`config.mk`:
```
export PLATFORM = asap7
export DESIGN_NAME = pkt_stream_gen
export DESIGN_NICKNAME = d
export VERILOG_FILES = /design/src/rtl/pkt_stream_pkg.sv /design/src/rtl/lfsr_galois.sv /design/src/rtl/pkt_stream_gen.sv
export SDC_FILE = /design/constraint.sdc
export NUM_CORES = 1
export LEC_CHECK = 0
export BUFFER_PORTS_ARGS = -buffer_cell BUFx2_ASAP7_75t_R
export CAP_MARGIN = 20
export CORE_UTILIZATION = 66
export CORNER = TC
export CTS_BUF_LIST = BUFx8_ASAP7_75t_R
export CTS_CLUSTER_DIAMETER = 10
export DETAILED_ROUTE_END_ITERATION = 8
export PLACE_DENSITY = 0.89
export SETUP_SLACK_MARGIN = 10.0
export SLEW_MARGIN = 20
export SYNTH_ARGS = -nofsm -noshare
export SYNTH_HDL_FRONTEND = slang
export SYNTH_SLANG_ARGS = --single-unit
```
`constraint.sdc`:
```
# times in ps, capacitances in fF
create_clock -name clk -period 1020 [get_ports clk]
set_input_delay 204 -clock clk [delete_from_list [all_inputs] [get_ports clk]]
set_output_delay 204 -clock clk [all_outputs]
set_load 10 [all_outputs]
```
`src/rtl/pkt_stream_pkg.sv`:
```
// pkt_stream_pkg: shared FSM encoding, payload mode codes and default ctrl markers
package pkt_stream_pkg;
  typedef logic [2:0] state_t;
  localparam state_t S_IDLE = 3'd0, S_LOAD = 3'd1, S_SEND = 3'd2, S_GAP = 3'd3, S_DONE = 3'd4;
  localparam logic [1:0] MODE_INC = 2'd0, MODE_LFSR = 2'd1, MODE_CONST = 2'd2, MODE_RSVD = 2'd3;
  localparam logic [7:0] HDR_CTRL_DEF = 8'hFF, EOP_CTRL_DEF = 8'h01;
endpackage

```
`src/rtl/lfsr_galois.sv`:
```
// lfsr_galois: right-shifting Galois LFSR with synchronous reload and step enable
module lfsr_galois #(
  parameter int WIDTH = 64,
  parameter logic [WIDTH-1:0] SEED = '1,
  parameter logic [WIDTH-1:0] TAPS = '0
)(
  input  logic             clk,
  input  logic             rst,
  input  logic             load,
  input  logic             step,
  output logic [WIDTH-1:0] q
);
  always_ff @(posedge clk or negedge rst)
    if (!rst) q <= SEED;
    else if (load) q <= SEED;
    else if (step) q <= (q >> 1) ^ (q[0] ? TAPS : '0);
endmodule

```
`src/rtl/pkt_stream_gen.sv`:
```
// pkt_stream_gen: programmable packet source for the data/ctrl/wr/rdy write interface
module pkt_stream_gen import pkt_stream_pkg::*; #(
  parameter int DATA_WIDTH = 64,
  parameter int CTRL_WIDTH = 8,
  parameter int LEN_W = 16,
  parameter int CNT_W = 16,
  parameter logic [CTRL_WIDTH-1:0] HDR_CTRL = CTRL_WIDTH'(HDR_CTRL_DEF),
  parameter logic [CTRL_WIDTH-1:0] EOP_CTRL = CTRL_WIDTH'(EOP_CTRL_DEF),
  parameter logic [63:0] LFSR_SEED = 64'hACE1_0000_0000_0001,
  parameter logic [63:0] LFSR_TAPS = 64'hD800_0000_0000_0000
)(
  input  logic                  clk,
  input  logic                  rst,
  input  logic                  start,
  input  logic                  stop,
  input  logic [1:0]            mode,
  input  logic [LEN_W-1:0]      pkt_words,
  input  logic [CNT_W-1:0]      num_pkts,
  input  logic [7:0]            gap_cycles,
  output logic [DATA_WIDTH-1:0] out_data,
  output logic [CTRL_WIDTH-1:0] out_ctrl,
  output logic                  out_wr,
  input  logic                  out_rdy,
  output logic                  busy,
  output logic                  done,
  output logic [CNT_W-1:0]      pkt_count,
  output logic [LEN_W-1:0]      word_count
);
  state_t state;
  logic [1:0] mode_r;
  logic [LEN_W-1:0] words_r, wc_nxt;
  logic [CNT_W-1:0] num_r, cnt_nxt;
  logic [7:0] gap_r, gap_cnt;
  logic [31:0] pay_cnt;
  logic [DATA_WIDTH-1:0] lfsr_q, body;
  logic idle, last, fin, inc_mode;

  assign idle = state == S_IDLE || state == S_DONE;
  assign out_wr = state == S_SEND && out_rdy;
  assign busy = !idle;
  assign done = state == S_DONE;
  assign last = word_count == words_r - LEN_W'(1);
  assign wc_nxt = word_count + LEN_W'(1);
  assign cnt_nxt = &pkt_count ? pkt_count : pkt_count + CNT_W'(1);
  assign fin = (num_r != '0 && cnt_nxt == num_r) || stop;
  assign inc_mode = mode_r == MODE_INC || mode_r == MODE_RSVD;
  assign body = mode_r == MODE_LFSR ? lfsr_q : mode_r == MODE_CONST ? '1 : DATA_WIDTH'(pay_cnt);

  // the LFSR output is consumed at staging, so it steps as each body word is staged
  lfsr_galois #(
    .WIDTH(DATA_WIDTH),
    .SEED (DATA_WIDTH'(LFSR_SEED)),
    .TAPS (DATA_WIDTH'(LFSR_TAPS))
  ) u_lfsr (
    .clk (clk),
    .rst (rst),
    .load(idle && start),
    .step(out_wr && !last && mode_r == MODE_LFSR),
    .q   (lfsr_q)
  );

  always_ff @(posedge clk or negedge rst) begin
    if (!rst) begin
      state <= S_IDLE;
      out_data <= '0;
      out_ctrl <= '0;
      pkt_count <= '0;
      word_count <= '0;
      pay_cnt <= '0;
      mode_r <= '0;
      words_r <= LEN_W'(2);
      num_r <= '0;
      gap_r <= '0;
      gap_cnt <= '0;
    end else begin
      case (state)
        S_IDLE, S_DONE: if (start) begin
          mode_r <= mode;
          words_r <= pkt_words < LEN_W'(2) ? LEN_W'(2) : pkt_words;
          num_r <= num_pkts;
          gap_r <= gap_cycles;
          pkt_count <= '0;
          pay_cnt <= '0;
          state <= S_LOAD;
        end
        S_LOAD: begin
          out_data <= DATA_WIDTH'({16'(pkt_count), 16'(words_r)});
          out_ctrl <= HDR_CTRL;
          word_count <= '0;
          state <= S_SEND;
        end
        S_SEND: if (out_rdy) begin
          if (last) begin
            pkt_count <= cnt_nxt;
            gap_cnt <= gap_r;
            state <= fin ? S_DONE : gap_r != '0 ? S_GAP : S_LOAD;
          end else begin
            out_data <= body;
            out_ctrl <= wc_nxt == words_r - LEN_W'(1) ? EOP_CTRL : '0;
            word_count <= wc_nxt;
            if (inc_mode) pay_cnt <= pay_cnt + 32'd1;
          end
        end
        S_GAP: begin
          gap_cnt <= gap_cnt - 8'd1;
          state <= stop ? S_DONE : gap_cnt == 8'd1 ? S_LOAD : S_GAP;
        end
        default: state <= S_IDLE;
      endcase
    end
  end
endmodule

```
# Yosys cells after proc, flatten, opt, wreduce, memory -nomap -nowiden
# Cells that the tools add are included.
[classes]
n_reduce_logical = 26
muxes = 37
n_bitwise = 1
n_eq_ne = 16
magnitude_cmp = 1
addsub = 5
[ops]
columns = ["op", "n"]
rows = [
  ["2-to-1 mux 64 bit", 7],
  ["2-to-1 mux 32 bit", 4],
  ["one-hot mux 64 bit (2 select lines)", 1],
  ["2-to-1 mux 16 bit", 7],
  ["one-hot mux 16 bit (2 select lines)", 2],
  ["one-hot mux 32 bit (2 select lines)", 1],
  ["bitwise XOR 63 x 64 -> 64 bit", 1],
  ["equality test 16 bit", 3],
  ["adder 16 x 1 -> 16 bit, second input constant", 2],
  ["adder 32 x 1 -> 32 bit, second input constant", 1],
  ["2-to-1 mux 8 bit", 4],
  ["one-hot mux 8 bit (2 select lines)", 2],
  ["< comparator 16 x 2 -> 1 bit, second input constant", 1],
  ["AND reduction 16 bit", 1],
  ["nonzero test 16 bit", 1],
  ["subtractor 16 x 1 -> 16 bit, second input constant", 1],
  ["2-to-1 mux 3 bit", 5],
  ["one-hot mux 3 bit (4 select lines)", 1],
  ["inequality test 2 bit, second input constant", 5],
  ["AND reduction 3 bit", 3],
  ["equality test 8 x 1 -> 1 bit, second input constant", 1],
  ["nonzero test 2 bit", 4],
  ["nonzero test 8 bit", 1],
  ["subtractor 8 x 1 -> 8 bit, second input constant", 1],
  ["other kinds (16)", 26],
]
[totals]
inputBits = 47
elab_cells = 98
reg_bits = 253
output_inout_bits = 107

# Depth between registers and ports, before layout
# Gate-level depths: netlist of the first run.
[logic_depth]
word_depth = 9
depth_mapped = 13
depth_no_buf = 8

# Hierarchy
# A second synthesis of the first run with hierarchy kept.
[unflattened]
hier_cells = 1527
area_unflattened_um2 = 212.504
[by_module_without_submodules]
columns = ["module", "seq_area_each_um2", "area_per_inst_um2", "cells_per_inst", "n_inst"]
rows = [
  ["pkt_stream_gen", 69.372, 169.332, 1236, 1],
  ["lfsr_galois", 24.261, 43.171, 291, 1],
]

# Worst setup path after synthesis of the first run
# No wires, ideal clock.
[synth_path]
path_kind = "input -> output"
from = "input out_rdy"
to = "output out_wr"
t_required_ps = 816.0
path_stages = 3
path_buffers = 1
slack_ps = 513.7
arrival_time_ps = 302.3
path_cell_list = "NAND2x1 INVx1 BUFx2"
[synth_between]
elab_chain_cells = 1
[synth_lines]
columns = ["item", "line_no", "text"]
rows = [
  ["from (decl)", "pkt_stream_gen.sv:23", "input logic out_rdy,"],
  ["logical AND 1 bit", "pkt_stream_gen.sv:39", "assign out_wr = state == S_SEND && out_rdy;"],
  ["to (decl)", "pkt_stream_gen.sv:22", "output logic out_wr,"],
]
# No other way between the ends.

# Worst setup path in the final report of the first run
[layout_path]
from = "register words_r[1]"
to = "register out_data[49]"
[layout_between]
elab_chain_cells = 4
[layout_lines]
columns = ["item", "line_no", "text"]
rows = [
  ["from (decl)", "pkt_stream_gen.sv:31", "logic [LEN_W-1:0] words_r, wc_nxt;"],
  ["from (signal assigned)", "pkt_stream_gen.sv:79", "words_r <= pkt_words < LEN_W'(2) ? LEN_W'(2) : pkt_words;"],
  ["subtractor 16 x 1 -> 16 bit", "pkt_stream_gen.sv:42", "assign last = word_count == words_r - LEN_W'(1);"],
  ["equality test 16 bit", "pkt_stream_gen.sv:42", ""],
  ["inequality test 2 bit (no line)", "n/a", ""],
  ["AND reduction 3 bit (no line)", "n/a", ""],
  ["to (signal assigned)", "pkt_stream_gen.sv:87", "out_data <= DATA_WIDTH'({16'(pkt_count), 16'(words_r)});"],
  ["to (signal assigned)", "pkt_stream_gen.sv:98", "out_data <= body;"],
  ["to (decl)", "pkt_stream_gen.sv:20", "output logic [DATA_WIDTH-1:0] out_data,"],
]
# No other way between the ends.
# A chain may end at the register's enable or synchronous reset.

==> metrics, run 1 <==
status completed; die area 406 sq um; Commonest cells post-synth DFFASRHQNx1 (247), INVx1 (185), AO21x1 (174), NAND2x1 (93), BUFx2 (82); VDD IR-drop max 2.64 mV; Antenna Cells 0; largest net degree at the start of global routing 101; DRT Pass-1 Iters 4; Max Slew Vio Count 0; PostCTS Resize Cnt 0; Avg Cell Area, Syn 0.142 sq um; share of cells above drive strength 1 0.260; reg-to-reg slack, setup 370 ps; Die H 20.2 um; H-tree depth 1; Clock Root Buffer BUFx8; GPL Wtd Cong 0.612; Cell variety after synth 45; Hold Path Class reg -> reg; internal power 855 uW; clock latency on the worst-skew pair 87 ps; worst slack at placement 385 ps; post-route minimum period 650 ps; Worst Hold Path EP out_ctrl[0]$_DFFE_PN0P_; Slew HR 0.215; worst slew pin tran 251 ps; worst clock skew 7.13 ps; switching share of power 0.460; Worst Hold Path Cells 1; Total Nets Final 1,897; CP Data Required Time 1098 ps; DR vias/cell 7.93; core area 322 sq um; final setup violation count 0; CTS tree built; Startpoint Class flip-flop; Leak Pwr 0.168 uW; crit path kind reg -> reg; Area Overhead vs Synth 11.3%; final hold vios 0; clk sinks 247; fin util 0.751; cell depth of the worst flop-to-flop path 9; register area share after synthesis 0.430; Syn Inst Count 1,534; via count 15,912; maximum operating frequency 1540 MHz; I/O pins 154; Tot GR Track Use 0.132; Avg WL per Cell 2.28 um; Final Cycle Share 0.637; DR iter-0 viols 479; Die Wd 20.2 um; number of buffers created by CTS 30; first-pass GRT wire length 7.14 mm; CTS Hold Bufs 0; CTS max path bufs 3; FF-to-FF Start words_r[1]$_DFFE_PN1P_; Clock Power Share 0.164; post-DP HPWL 3.20 mm; RSZ-0062 raised after global routing no; setup TNS 0 ps; Synth area leaders DFFASRHQNx1 (43%), AO21x1 (7.0%), NAND2x1 (3.7%), INVx1 (3.7%), XNOR2x2 (3.2%); count leader, synth DFFASRHQNx1; I/O Buffers 153; Syn. warnings 1; drt total wl 4.57 mm; Most used DFF post-synth DFFASRHQNx1; row cnt 66; Residual DRC 0; largest fanout on the critical path 61; top cell type by total area after synthesis DFFASRHQNx1; max_cap viols 0; Final ANT Viol Nets 0; crit end category flip-flop; origin of the worst min-delay path out_ctrl[0]$_DFFE_PN0P_; Setup Fix Bufs, Post-CTS 0; Worst-path clk slew 15 ps; sequential share of power 0.298; setup slack after layout 370 ps; count of state elements after synthesis 247; share of the synthesized area in the top cell type 0.430; power density cells 6530 nW/um^2; combinational power share 0.538; grt total ovfl 0; vias in the first global route 14,141; Initial Utilization 0.675; Worst R2R End out_data[49]$_DFFE_PN0P_; CP arrival 728 ps; mapped cell area 218 sq um; NetSw 727 uW; ys async rst share 1.00
power by group through the flow:
stage	logic (uW)	clock network (uW)	registers, uW
2_1_floorplan	804	0	439
3_3_place_gp	832	0	474
3_5_place_dp	842	0	476
4_1_cts	846	259	471
5_1_grt	881	270	478
6_report	851	259	472
flip-flops by register name, indices dropped and copies added (netlist names):
| name | count |
|---|---|
| num_r | 16 |
| gap_cnt | 8 |
| state | 3 |
| pkt_count | 16 |
| u_lfsr.q | 64 |
| out_data | 64 |
| word_count | 16 |
| pay_cnt | 32 |
| gap_r | 8 |
| words_r | 16 |
| mode_r | 2 |
| out_ctrl | 2 |
worst max-delay path: stages, from the launching register on:
cell         delay [ps]
DFFASRHQNx1          88
AND4x2               82
AND5x2               61
XOR2x1               29
AND4x1               39
AND3x4               37
OA21x2               88
BUFx3                99
AOI211x1             31
AO21x1               30
per-stage QoR:
step	cell area, sq um	cells	power [uW]	hold WS, ps
5_1_grt	242	2006	1630	62.6
4_1_cts	242	2006	1580	60.6
2_1_floorplan	228	1780	1240	57.5
3_5_place_dp	234	1950	1320	60.9
6_report	242	2006	1580	60.2
3_3_place_gp	234	1950	1310	60.3
kinds of logic (layout without fill, tap and decap cells):
kind of cell              count (synthesis)  count (layout)  synth area share
DFF                                     247             247             0.430
buffers and inverters                   312             406            0.0876
other                                     1             247          0.000201
AOI/OAI and AO/OA                       481             481             0.246
xor gates and xnor gates                 70              70            0.0517
and+or+nand+nor                         423             423             0.184
area by class of cell:
class	instances	area, sq um
inverters	185	8.09
flip-flops and latches	247	93.6
clock buffers	45	7.87
clock inverters	11	0.758
tie cells	247	10.8
fillers	1561	80.2
multi-input cells	974	105
repair buffers	165	12.3
well taps	132	3.85
metal layers:
layer,part of all wire,wire (um),vias up,track usage
M1,-,-,5672,-
M2,0.32,1440,8710,0.317
M3,0.51,2320,1361,0.276
M4,0.15,670,167,0.0301
M5,0.029,134,2,0.0221
M6,0.00022,1,0,0
M7,0,0,-,0
worst max-delay path by stage:
stage,from,endpoint,slack [ps],cells after the start
2_1_floorplan,out_rdy,out_wr,514,3
3_3_place_gp,words_r[1]$_DFFE_PN1P_,out_data[49]$_DFFE_PN0P_,399,9
3_5_place_dp,words_r[1]$_DFFE_PN1P_,out_data[23]$_DFFE_PN0P_,385,8
4_1_cts,words_r[1]$_DFFE_PN1P_,out_data[44]$_DFFE_PN0P_,380,9
5_1_grt,words_r[1]$_DFFE_PN1P_,out_data[49]$_DFFE_PN0P_,359,9
6_report,words_r[1]$_DFFE_PN1P_,out_data[49]$_DFFE_PN0P_,370,9
placed cells by master, fill, tap and decap left out, types with 52 or more instances in the layout:
| cell | netlist | routed |
|---|---|---|
| AO21x1 | 174 | 174 |
| NAND2x1 | 93 | 93 |
| NOR2x1 | 62 | 62 |
| BUFx2 | 82 | 152 |
| AND3x1 | 52 | 52 |
| OA21x2 | 58 | 58 |
| OR3x1 | 58 | 58 |
| DFFASRHQNx1 | 247 | 247 |
| INVx1 | 185 | 186 |
| TIEHIx1 | 1 | 247 |
| OA211x2 | 58 | 58 |
(Power assumes the default switching activity.)
==> run 2: changes to the inputs <==
--- a/config.mk
+++ b/config.mk
@@ -7,12 +7,12 @@
 export LEC_CHECK = 0
 export BUFFER_PORTS_ARGS = -buffer_cell BUFx2_ASAP7_75t_R
 export CAP_MARGIN = 20
-export CORE_UTILIZATION = 66
+export CORE_UTILIZATION = 56
 export CORNER = TC
 export CTS_BUF_LIST = BUFx8_ASAP7_75t_R
 export CTS_CLUSTER_DIAMETER = 10
 export DETAILED_ROUTE_END_ITERATION = 8
-export PLACE_DENSITY = 0.89
+export PLACE_DENSITY = 0.8
 export SETUP_SLACK_MARGIN = 10.0
 export SLEW_MARGIN = 20
 export SYNTH_ARGS = -nofsm -noshare
==> constraint.sdc (replaced) <==
# times in ps, capacitances in fF
create_clock -name clk -period 545 [get_ports clk]
set_input_delay 109 -clock clk [delete_from_list [all_inputs] [get_ports clk]]
set_output_delay 109 -clock clk [all_outputs]
set_load 10 [all_outputs]
==> metrics, run 2 (same netlist as run 1, synthesis figures left out) <==
status completed; largest net degree at the start of global routing 115; share of cells above drive strength 1 0.266; CTS Hold Bufs 0; Setup Fix Bufs, Post-CTS 0; Final Cycle Share 0.947; maximum operating frequency 1940 MHz; I/O Buffers 153; PostCTS Resize Cnt 0; Antenna Cells 0; Total Nets Final 1,921; vias in the first global route 14,019; Residual DRC 0; fin util 0.640; worst slack at placement 63.3 ps; Area Overhead vs Synth 12.4%; DR vias/cell 7.79; Worst Path Buf+Inv 2; CP Data Required Time 436 ps; post-route minimum period 516 ps; Worst-path clk slew 17 ps; Critical Path Most Common Cell AND2x2; Slew HR 0.311; RSZ-0062 raised after global routing no; I/O pins 154; die area 471 sq um; VDD IR-drop max 5.59 mV; core area 382 sq um; Avg WL per Cell 2.32 um; Leak Pwr 0.172 uW; biggest registers after layout out_data x64, u_lfsr.q x64, pay_cnt x32; Initial Utilization 0.569; Max stage delay cell, worst path DFFASRHQNx1; placed cell area 237 sq um; critical path's top delay family buffers and inverters; post-DP HPWL 3.45 mm; reg-to-reg slack, setup 54 ps; largest fanout on the critical path 14; number of buffers created by CTS 30; DR iter-0 viols 392; CP Cell Sequence AND2x2, AND2x2, NAND2x1, INVx1, BUFx2; CTS tree built; H-tree depth 1; crit end category primary output; row cnt 72; Hold Path Class in -> async; GPL Wtd Cong 0.588; max_cap viols 0; DRT Pass-1 Iters 4; CP arrival 407 ps; Die Wd 21.7 um; clk sinks 247; worst slew pin tran 221 ps; first-pass GRT wire length 7.41 mm; Final ANT Viol Nets 0; drt total wl 4.74 mm; CP max stage delay 92 ps; Clock Root Buffer BUFx8; Tot GR Track Use 0.118; power density cells 12,100 nW/um^2; crit path kind reg -> out; setup slack after layout 29.0 ps; setup TNS 0 ps; final setup violation count 0; PnR Total Power 2950 uW; via count 15,887; worst clock skew 7.58 ps; Die H 21.7 um; grt total ovfl 0; CTS max path bufs 3; clock latency on the worst-skew pair 88 ps; commonest non-fill, non-tap cells in the layout DFFASRHQNx1 (247), TIEHIx1 (247), INVx1 (191), AO21x1 (174), BUFx2 (152); Max Slew Vio Count 0; fin area 245 sq um; Startpoint Class flip-flop; final hold vios 0
-- run 2: cell count changes in the layout (fill, tap and decap cells not counted) --
cell    delta
BUFx10     +1
INVx6      -1
INVx2      +3
INVx1      +5
BUFx8      -7
BUFx24     +1
BUFx3     +12
BUFx6f    +10
INVx3      -2
-- run 2: worst paths after layout --
| kind | from | to | cells after the start |
|---|---|---|---|
| max | state[2]$_DFFE_PN0P_ | out_wr | 5 |
| min | rst | out_data[46]$_DFFE_PN0P_ | 1 |
| max reg2reg | words_r[5]$_DFFE_PN0P_ | pay_cnt[23]$_DFFE_PN0P_ | 8 |
| min reg2reg | u_lfsr.q[47]$_DFFE_PN0P_ | u_lfsr.q[46]$_DFFE_PN0P_ | 1 |
| max in group asynchronous | rst | pkt_count[6]$_DFFE_PN0P_ | 3 |
| min in group clk | gap_cycles[5] | gap_r[5]$_DFFE_PN0P_ | 2 |
-- run 2: layout make-up --
| cell class | instances | area, sq um |
|---|---|---|
| fill | 1997 | 138 |
| multi-input combinational | 974 | 105 |
| sequential | 247 | 93.6 |
| timing repair buffer | 189 | 15.5 |
| tie | 247 | 10.8 |
| inverter | 185 | 8.09 |
| clock buffer | 38 | 6.65 |
| tap | 144 | 4.20 |
| clock inverter | 16 | 0.889 |
-- run 2: power breakdown --
part           internal [uW]  switching, uW
sequential               693            175
clock                    241            197
combinational            648            995
-- run 2: per-stage QoR --
step / hold WS (ps) / std cells
after floorplan: 57.5 / 1780
after global placement: 60.2 / 1985
after detailed placement: 61.0 / 1985
after CTS: 38.9 / 2039
after global routing: 16.6 / 2040
final: 21.1 / 2040
-- run 2: per-layer routing --
| layer | share of wire | global-route usage | routed length (um) |
|---|---|---|---|
| M7 | 0 | 0 | 0 |
| M6 | 0 | 0 | 0 |
| M5 | 0.027 | 0.0208 | 126 |
| M4 | 0.12 | 0.0259 | 550 |
| M3 | 0.51 | 0.242 | 2400 |
| M2 | 0.35 | 0.289 | 1660 |
==> run 3: changes to the inputs <==
--- a/config.mk
+++ b/config.mk
@@ -7,12 +7,12 @@
 export LEC_CHECK = 0
 export BUFFER_PORTS_ARGS = -buffer_cell BUFx2_ASAP7_75t_R
 export CAP_MARGIN = 20
-export CORE_UTILIZATION = 56
+export CORE_UTILIZATION = 66
 export CORNER = TC
 export CTS_BUF_LIST = BUFx8_ASAP7_75t_R
 export CTS_CLUSTER_DIAMETER = 10
 export DETAILED_ROUTE_END_ITERATION = 8
-export PLACE_DENSITY = 0.8
+export PLACE_DENSITY = 0.89
 export SETUP_SLACK_MARGIN = 10.0
 export SLEW_MARGIN = 20
 export SYNTH_ARGS = -nofsm -noshare
==> constraint.sdc (replaced) <==
# times in ps, capacitances in fF
create_clock -name clk -period 600 [get_ports clk]
set_input_delay 120 -clock clk [delete_from_list [all_inputs] [get_ports clk]]
set_output_delay 120 -clock clk [all_outputs]
set_load 10 [all_outputs]
==> metrics, run 3 (same netlist as run 1, synthesis figures left out) <==
switching share of power 0.465; Hold Path Class in -> async; Startpoint Class flip-flop; VDD IR-drop max 4.43 mV; wl on M2 1.43 mm; Die H 20.2 um; commonest non-fill, non-tap cells in the layout DFFASRHQNx1 (247), TIEHIx1 (247), INVx1 (194), AO21x1 (174), BUFx2 (152); sequential share of power 0.302; drt total wl 4.61 mm; Worst Path Buf+Inv 1; PostCTS Resize Cnt 0; FF-to-FF Start words_r[1]$_DFFE_PN1P_; via count 16,027; Critical Path Most Common Cell AND4x1; hold_ws 46.2 ps; CP Cell Sequence AND4x2, AND5x2, XOR2x1, AND4x1, AND4x1, NOR2x2, BUFx6f, AO32x1, AO21x1; number of buffers created by CTS 29; clk sinks 247; CP max stage delay 90 ps; Antenna Cells 0; biggest registers after layout out_data x64, u_lfsr.q x64, pay_cnt x32; crit path kind reg -> reg; CTS max path bufs 3; CP arrival 618 ps; Crit. Startpoint words_r[1]$_DFFE_PN1P_; Setup Fix Bufs, Post-CTS 0; RSZ-0062 raised after global routing no; crit end category flip-flop; final setup violation count 0; largest net degree at the start of global routing 111; combinational power share 0.550; largest fanout on the critical path 31; DR WL M4 695 um; CTS tree built; GPL Wtd Cong 0.596; placed insts 1,956; Worst-path clk slew 16 ps; post-DP HPWL 3.27 mm; Avg WL per Cell 2.30 um; H-tree depth 1; Total Nets Final 1,902; final std cells w/o fill 2,008; fin area 242 sq um; Tot GR Track Use 0.134; share of cells above drive strength 1 0.256; Residual DRC 0; clock latency on the worst-skew pair 87 ps; NetSw 1230 uW; Final Cycle Share 0.903; DRT Pass-1 Iters 4; row cnt 66; maximum operating frequency 1850 MHz; Clock Root Buffer BUFx8; core area 322 sq um; Die Wd 20.2 um; internal power 1420 uW; power density cells 11,000 nW/um^2; first-pass GRT wire length 7.28 mm; Max Slew Vio Count 0; DR vias/cell 7.98; die area 406 sq um; wire length on M3 2.32 mm; I/O Buffers 153; status completed; I/O pins 154; final hold vios 0; CTS Hold Bufs 0; grt total ovfl 0; Clock Power Share 0.148; setup TNS 0 ps; post-route minimum period 542 ps; Leak Pwr 0.168 uW; CP Data Required Time 676 ps; critical path's top delay family simple AND/OR/NAND/NOR gates; vias in the first global route 14,210; DR iter-0 viols 531; Area Overhead vs Synth 11.2%; worst clock skew 7.96 ps; Slew HR 0.248; worst slew pin tran 241 ps; Max stage delay cell, worst path DFFASRHQNx1; placed cell area 235 sq um; max_cap viols 0; Initial Utilization 0.675; Final ANT Viol Nets 0
==> run 3: changes by cell type in the layout (fill, tap and decap cells not counted), sizes merged <==
| cell | delta |
|---|---|
| INV | -2 |
| BUF | -18 |
==> run 3: final cells by class <==
cell class	count	area, sq um
repair buffers	171	13.3
clock buffers	38	6.65
well taps	132	3.85
clock inverters	14	0.744
inverters	185	8.09
tie cells	247	10.8
multi-input cells	974	105
fillers	1592	80.5
flip-flops and latches	247	93.6
==> run 3: routing by layer <==
metal | global-route usage | part of all wire
M2 | 0.318 | 0.31
M3 | 0.278 | 0.50
M4 | 0.0325 | 0.15
M5 | 0.0294 | 0.035
M6 | 0 | 0.00022
M7 | 0 | 0
==> run 3: final timing paths <==
kind | end | slack, ps | depth (start not counted)
max reg2reg | out_data[1]$_DFFE_PN0P_ | 58 | 9
max | out_data[1]$_DFFE_PN0P_ | 58 | 9
min in group clk | num_r[4]$_DFFE_PN0P_ | 53 | 2
min reg2reg | u_lfsr.q[56]$_DFFE_PN0P_ | 59 | 1
max in group asynchronous | word_count[13]$_DFFE_PN0P_ | 389 | 2
min | out_data[60]$_DFFE_PN0P_ | 46 | 1
==> run 3: metrics by stage <==
stage | util | total power, uW | setup slack [ps]
floorplan | - | 2110 | 151
global placement | 0.727 | 2230 | 88.1
detailed placement | 0.727 | 2250 | 75.7
CTS | 0.750 | 2640 | 70.0
global route | 0.750 | 2730 | 45.8
finish | 0.750 | 2660 | 58.3
==> run 3: power by group through the flow <==
stage	Combinational, uW	Sequential (uW)	Clock (uW)
6_report	1460	803	393
5_1_grt	1510	813	409
4_1_cts	1450	800	392
3_5_place_dp	1440	808	0
3_3_place_gp	1430	804	0
2_1_floorplan	1370	747	0
